===== config.mk =====
export PLATFORM = asap7
export DESIGN_NAME = uart_imem_loader
export DESIGN_NICKNAME = d
export VERILOG_FILES = /design/src/rtl/uart_imem_loader.sv
export SDC_FILE = /design/constraint.sdc
export NUM_CORES = 1
export LEC_CHECK = 0
export BUFFER_PORTS_ARGS = -buffer_cell BUFx2_ASAP7_75t_R
export CORE_AREA = 1 1 12.7 12.9
export CORNER = TC
export CTS_CLUSTER_DIAMETER = 30
export DETAILED_ROUTE_END_ITERATION = 6
export DIE_AREA = 0 0 13.7 13.9
export PLACE_DENSITY = 0.81
export SKIP_CTS_REPAIR_TIMING = 1
export SLEW_MARGIN = 15
export SYNTH_ARGS = -nofsm -noshare
export SYNTH_HDL_FRONTEND = slang
export SYNTH_SLANG_ARGS = --single-unit

===== constraint.sdc =====
# times in ps, capacitances in fF
create_clock -name clk -period 410 [get_ports clk]
set_input_delay 41 -clock clk [delete_from_list [all_inputs] [get_ports clk]]
set_output_delay 41 -clock clk [all_outputs]
set_load 3 [all_outputs]

===== src/rtl/uart_imem_loader.sv =====
// uart_imem_loader
//
// Boot-time sequencer that sits between the UART receiver and the
// instruction memory. Received bytes are packed little-endian into 32-bit
// words and written to consecutive imem word addresses. The core is held in
// reset until the host sends END_COUNT consecutive END_WORD terminators.
// After that, write_done rises and cpu_rst falls.
//
// Ports:
//   clk            system clock
//   resetn         asynchronous active-low reset
//   uart_rx_valid  one-cycle pulse, uart_rx_data holds a received byte
//   uart_rx_data   received byte
//   uart_rx_break  BREAK on the line; restarts the load from address 0
//   imem_we        imem write strobe, one cycle per completed word
//   imem_addr      imem word address (held between writes)
//   imem_wdata     imem write data (held between writes)
//   cpu_rst        active-high core reset, high while loading
//   write_done     program loaded, core running
//   load_err       sticky, program did not fit in DEPTH words

module uart_imem_loader #(
  parameter int          ADDR_W      = 8,
  parameter int          DEPTH       = 256,
  parameter logic [31:0] END_WORD    = 32'hFFFF_FFFF,
  parameter int          END_COUNT   = 2,
  parameter int          TIMEOUT_CYC = 1000000
) (
  input  logic              clk,
  input  logic              resetn,
  input  logic              uart_rx_valid,
  input  logic [7:0]        uart_rx_data,
  input  logic              uart_rx_break,
  output logic              imem_we,
  output logic [ADDR_W-1:0] imem_addr,
  output logic [31:0]       imem_wdata,
  output logic              cpu_rst,
  output logic              write_done,
  output logic              load_err
);

  localparam int CNT_W = $clog2(END_COUNT + 1);
  localparam int TMR_W = $clog2(TIMEOUT_CYC + 1);

  typedef enum logic {
    LOAD,
    DONE
  } state_t;

  state_t state, state_nxt;

  logic [1:0]       byte_cnt;
  logic [23:0]      word_buf;
  // One bit wider than imem_addr so that addr can reach DEPTH when
  // DEPTH == 2**ADDR_W and the overflow condition is still visible.
  logic [ADDR_W:0]  addr;
  logic [CNT_W-1:0] end_cnt;
  logic [TMR_W-1:0] idle_tmr;
  logic             done_pend;

  logic             accept;
  logic             word_full;
  logic [31:0]      full_word;
  logic             is_end;
  logic [CNT_W-1:0] end_cnt_nxt;
  logic             room;
  logic             timeout;

  // Break outranks byte acceptance, which outranks the idle timeout.
  assign accept      = (state == LOAD) && uart_rx_valid && !uart_rx_break;
  assign word_full   = accept && (byte_cnt == 2'd3);
  assign full_word   = {uart_rx_data, word_buf};
  assign is_end      = (full_word == END_WORD);
  assign end_cnt_nxt = is_end ? end_cnt + CNT_W'(1) : '0;
  assign room        = (addr < (ADDR_W + 1)'(DEPTH));
  assign timeout     = (state == LOAD) && (byte_cnt != 2'd0) && !uart_rx_valid &&
                       !uart_rx_break && (idle_tmr == TMR_W'(TIMEOUT_CYC - 1));

  // State register.
  always_ff @(posedge clk or negedge resetn) begin
    if (!resetn) begin
      state <= LOAD;
    end else begin
      state <= state_nxt;
    end
  end

  // Next state and core-control outputs. done_pend is raised on the edge
  // that schedules the final write (or drops an overflowing word), so the
  // move to DONE lands one cycle after that write strobe.
  always_comb begin
    state_nxt  = state;
    cpu_rst    = 1'b1;
    write_done = 1'b0;
    case (state)
      LOAD: begin
        if (done_pend) state_nxt = DONE;
      end
      DONE: begin
        cpu_rst    = 1'b0;
        write_done = 1'b1;
      end
      default: state_nxt = LOAD;
    endcase
    if (uart_rx_break) state_nxt = LOAD;
  end

  // Byte assembly, word write, termination, overflow and idle timeout.
  // The fourth byte is not stored in word_buf. It goes straight into
  // imem_wdata together with the three buffered lanes, so the write strobe
  // appears in the very next cycle.
  always_ff @(posedge clk or negedge resetn) begin
    if (!resetn) begin
      byte_cnt   <= 2'd0;
      word_buf   <= '0;
      addr       <= '0;
      end_cnt    <= '0;
      idle_tmr   <= '0;
      done_pend  <= 1'b0;
      imem_we    <= 1'b0;
      imem_addr  <= '0;
      imem_wdata <= '0;
      load_err   <= 1'b0;
    end else begin
      imem_we   <= 1'b0;
      done_pend <= 1'b0;
      if (uart_rx_break) begin
        byte_cnt <= 2'd0;
        addr     <= '0;
        end_cnt  <= '0;
        idle_tmr <= '0;
        load_err <= 1'b0;
      end else if (accept) begin
        idle_tmr <= '0;
        byte_cnt <= byte_cnt + 2'd1;
        case (byte_cnt)
          2'd0: word_buf[7:0]   <= uart_rx_data;
          2'd1: word_buf[15:8]  <= uart_rx_data;
          2'd2: word_buf[23:16] <= uart_rx_data;
          default: begin
            if (word_full && room) begin
              imem_we    <= 1'b1;
              imem_addr  <= addr[ADDR_W-1:0];
              imem_wdata <= full_word;
              addr       <= addr + (ADDR_W + 1)'(1);
              end_cnt    <= end_cnt_nxt;
              if (end_cnt_nxt == CNT_W'(END_COUNT)) done_pend <= 1'b1;
            end else begin
              load_err  <= 1'b1;
              done_pend <= 1'b1;
            end
          end
        endcase
      end else if (timeout) begin
        // Partial word is abandoned. addr and end_cnt are left alone.
        byte_cnt <= 2'd0;
        idle_tmr <= '0;
      end else if ((state == LOAD) && (byte_cnt != 2'd0)) begin
        idle_tmr <= idle_tmr + TMR_W'(1);
      end else begin
        idle_tmr <= '0;
      end
    end
  end

endmodule


=== Word level (Yosys, flattened, before mapping) ===
Cells that the tools add are included.

* $add $sub $neg: 4
* $lt $le $gt $ge: 1
* Eq/ne operators: 8
* Mux-type cells: 34
* Bitwise gates (word level): 3
* Reduce and logical (&&, ||, !) cells: 22

{| class="wikitable"
|+ Operator list
! kind !! count
|-
| $mux W20 || 4
|-
| $mux W9 || 4
|-
| $eq A32 B32 Y1 const B || 1
|-
| $add A20 B1 Y20 const B || 1
|-
| $eq A20 B20 Y1 const B || 1
|-
| $mux W1 || 18
|-
| $mux W2 || 8
|-
| $reduce_and A3 Y1 || 5
|-
| $add A9 B1 Y9 const B || 1
|-
| $lt A9 B9 Y1 const B || 1
|-
| $logic_and A1 B1 Y1 || 8
|-
| $eq A2 B2 Y1 const B || 3
|-
| $reduce_bool A2 Y1 || 3
|-
| $add A2 B1 Y2 const B || 2
|-
| $reduce_and A4 Y1 || 1
|-
| $not A1 Y1 || 3
|-
| $reduce_bool A3 Y1 || 1
|-
| $reduce_or A3 Y1 || 1
|-
| $eq A2 B1 Y1 const B || 1
|-
| $logic_not A1 Y1 || 2
|-
| $logic_not A2 Y1 || 1
|-
| $ne A2 B1 Y1 const B || 1
|-
| $ne A2 B2 Y1 const B || 1
|}

* Register bits: 101
* Word-level logic and storage cells: 85

=== Longest topological paths before layout ===
* Depth after elaboration: 9
* Depth in mapped cells: 7
* Gate-level depth less buffers: 6

=== Worst setup path after synthesis ===
OpenSTA, ideal clock, no wires.

* Path kind: reg2reg
* Start point: register idle_tmr[0]
* End point: register idle_tmr[18]
* Library setup time: 19.7 ps
* Data arrival time: 353.4 ps
* Path slack: 36.9 ps
* Cell stages (with the launch flop): 8
* Path buffers: 1
* Cells stage by stage: DFFASRHQNx1 > OR5x1 > OR5x1 > OR5x1 > BUFx3 > OR3x1 > NAND2x1 > OA211x2

* Cells in the longest elaborated chain, start to end: 5
* Elaborated cells on any way between the ends: 7

{| class="wikitable"
|+ RTL lines
! element !! RTL line !! text
|-
| start, declared || 58 || <nowiki>logic [TMR_W-1:0] idle_tmr;</nowiki>
|-
| start signal, assigned || 159 || <nowiki>idle_tmr <= idle_tmr + TMR_W'(1);</nowiki>
|-
| $add A20 B1 Y20 / $eq A20 B20 Y1 (equally long branches) || 159, 77 ||
|-
| $mux W20 / $logic_and A1 B1 Y1 (equally long branches) || 158, 77 ||
|-
| $mux W20 * || 154 || <nowiki>end else if (timeout) begin</nowiki>
|-
| $mux W20 * || 133 || <nowiki>end else if (accept) begin</nowiki>
|-
| $mux W20 * || 127 || <nowiki>if (uart_rx_break) begin</nowiki>
|}

Mark *: on every way between the ends. The rest lies on a longest branch, timed or not.
A chain may end at the register's enable or synchronous reset.

=== Worst setup path in the final report ===
Ends and elaborated chain as after synthesis.

==> run metrics <==
Setup Total Neg Slack 0 ps; FILL cells 685; reg-to-reg critical path endpoint idle_tmr[18]; Yosys top cell area share 57.7%; design area 79.2 um^2; WL/cell 1.69 um; most common cell in the netlist DFFASRHQNx1; Synth Register Bits 101; dpl ws 34.0 ps; Post-synth top flop DFFASRHQNx1; crit path cell chain OR5x1 > OR5x1 > OR5x1 > OR3x1 > NAND2x1 > OA211x2; Core ar. 135 um^2; post-route ant nets 0; hold_ws 10.8 ps; Initial DRC Count 197; drt total wl 1160 um; top cells by area, synth DFFASRHQNx1, NAND2x1, OA21x2; critical path type flop to flop; CP Capture Type flop; min-delay worst type input port to async pin; Critical Path Stages 6; die area 190 um^2; Power Density 11,900 nW/um^2; IO Port Bufs 55; final hold viol count 0; status finished, final reports clean; library cells used by synthesis 23; CTS Buf Count 9; CP endpoint idle_tmr[18]; Tot Pwr 0.942 mW; die width 13.7 um; Max Slew Vio Count 0; dpl hpwl 830 um; Slew headroom 31.4%; crit-path max FO 7; clk_skew 5.17 ps; Ports 56; buffers plus inverters on the worst setup path 0; Worst Path Required 462 ps; Max clock buf depth 2; actual slew at the worst max-slew pin 219 ps; Sink Count 101; CTS tree done; RR Startpoint idle_tmr[0]; reg2reg setup slack 34 ps; crit path max-delay cell type DFFASRHQNx1; DR vias/cell 6.31; routability cong. 0.538; vias in the first global route 3,980; Yosys top cell by area DFFASRHQNx1; Finished Core Util 58.5%; Reg2Reg Depth 6; Crit path top cell by count OR5x1; TritonRoute pass-1 iters 4; max-cap violation count 0; Avg Cell Area, Syn 0.154 um^2; Setup violations, final 0; final setup margin 33.7 ps; Syn-to-layout area delta 19.3%; Pleak 50.9 nW; first-pass GRT wire length 1880 um; crit start category flop; DR vias 4,325; Rows 43; fin nets 606; most frequent cells after synthesis DFFASRHQNx1, NAND2x1, INVx1, OA21x2, AND3x1; ANT cells 0; crit share post-route 91.8%; Mapped Cells 430; CTS root buf BUFx4; fmax 2660 MHz; VDD IR max 4.39 mV; Worst-path clk slew 29 ps; Yosys warning total 1; Largest delay share family, worst path simple AND/OR/NAND/NOR gates; Clock Latency Late Sink 67 ps; fraction of registers with async set/reset 100%; sequential fraction of the synthesis area 57.7%; gr ovfl total 0; Synth Cell Area 66.4 um^2; RSZ-0062 raised after global routing false; Initial Utilization 49.0%; ratio of cells with drive above 1 in the final layout 29.5%; placed insts 659; Cell Area, Placed 76.7 um^2; DRC violations left 0; crit path DAT 429 ps; Largest stage delay, worst path 79 ps; die height 13.9 um; Finished Layout Cells 685; crit path from idle_tmr[0]; min Tclk post-route 376 ps; H-tree levels 3; pin count of the biggest net entering global routing 67; All-Layer GR Usage 7.57%
[per-layer routing]
metal | global-route usage, % | up-vias | routed length [um] | part of all wire, %
M1 | - | 1618 | - | -
M2 | 16.6 | 2412 | 402 | 35
M3 | 15.8 | 244 | 615 | 53
M4 | 1.91 | 51 | 100 | 8.6
M5 | 2.87 | 0 | 41 | 3.5
M6 | 0 | 0 | 0 | 0
M7 | 0 | - | 0 | 0
[worst register-to-register path: stages (launching register included)]
cell and delay [ps]:
DFFASRHQNx1 79, OR5x1 72, OR5x1 56, OR5x1 71
OR3x1 42, NAND2x1 13, OA211x2 28
[report_power, final]
| group | switching [mW] | internal, mW |
|---|---|---|
| combinational | 0.172 | 0.164 |
| clock | 0.0980 | 0.0727 |
| sequential | 0.0600 | 0.376 |
| total | 0.330 | 0.613 |
[worst min path at each step]
stage	from	end	slack [ps]	depth (start not counted)
after floorplan	resetn	addr[0]	20	0
after global placement	done_pend	state	53	1
after detailed placement	done_pend	state	54	1
after CTS	uart_rx_break	load_err	-7	2
after global routing	uart_rx_break	state	8	3
final	resetn	imem_wdata[17]	11	2
[cell type report]
cell class	count	area, um^2	share of cell area (%)
Timing Repair Buffer	72	5.48	6.92
Inverter	58	2.55	3.22
Clock buffer	12	1.50	1.90
Sequential cell	101	38.3	48.3
Multi-Input combinational cell	251	24.1	30.5
Clock inverter	4	0.335	0.423
Tie cell	101	4.42	5.58
Tap cell	86	2.51	3.17
[sequential cells by signal, summed over array words and instances (netlist names)]
signal	flops
done_pend	1
idle_tmr	20
word_buf	24
load_err	1
imem_addr	8
byte_cnt	2
imem_wdata	32
imem_we	1
state	1
addr	9
end_cnt	2
[kinds of logic (layout without fill, tap and decap cells)]
| kind of cell | Yosys count | count (layout) | share of synthesized area (%) |
|---|---|---|---|
| XOR/XNOR | 5 | 5 | 1.21 |
| flip-flops | 101 | 101 | 57.7 |
| buffers and inverters | 77 | 146 | 5.93 |
| other | 1 | 101 | 0.0659 |
| AO/OA/AOI/OAI | 86 | 86 | 13.5 |
| AND/OR/NAND/NOR | 160 | 160 | 21.7 |
[placed cells by master (no fill, tap or decap), types with 2 or more instances in the layout]
cell type	synthesis	final
AND2x2	17	17
AND3x1	24	24
AND4x1	9	9
AO21x1	12	12
AOI21x1	5	5
BUFx10	0	2
BUFx2	18	64
BUFx3	1	6
BUFx4	0	9
BUFx6f	0	2
DFFASRHQNx1	101	101
INVx1	58	57
INVx4	0	3
NAND2x1	72	72
NOR2x1	7	7
OA211x2	2	2
OA21x2	57	57
OAI21x1	8	8
OR2x2	7	7
OR3x1	11	11
OR4x1	7	7
OR5x1	6	6
TIEHIx1	1	101
XOR2x2	4	4
Power figures use the tool's default switching activity.
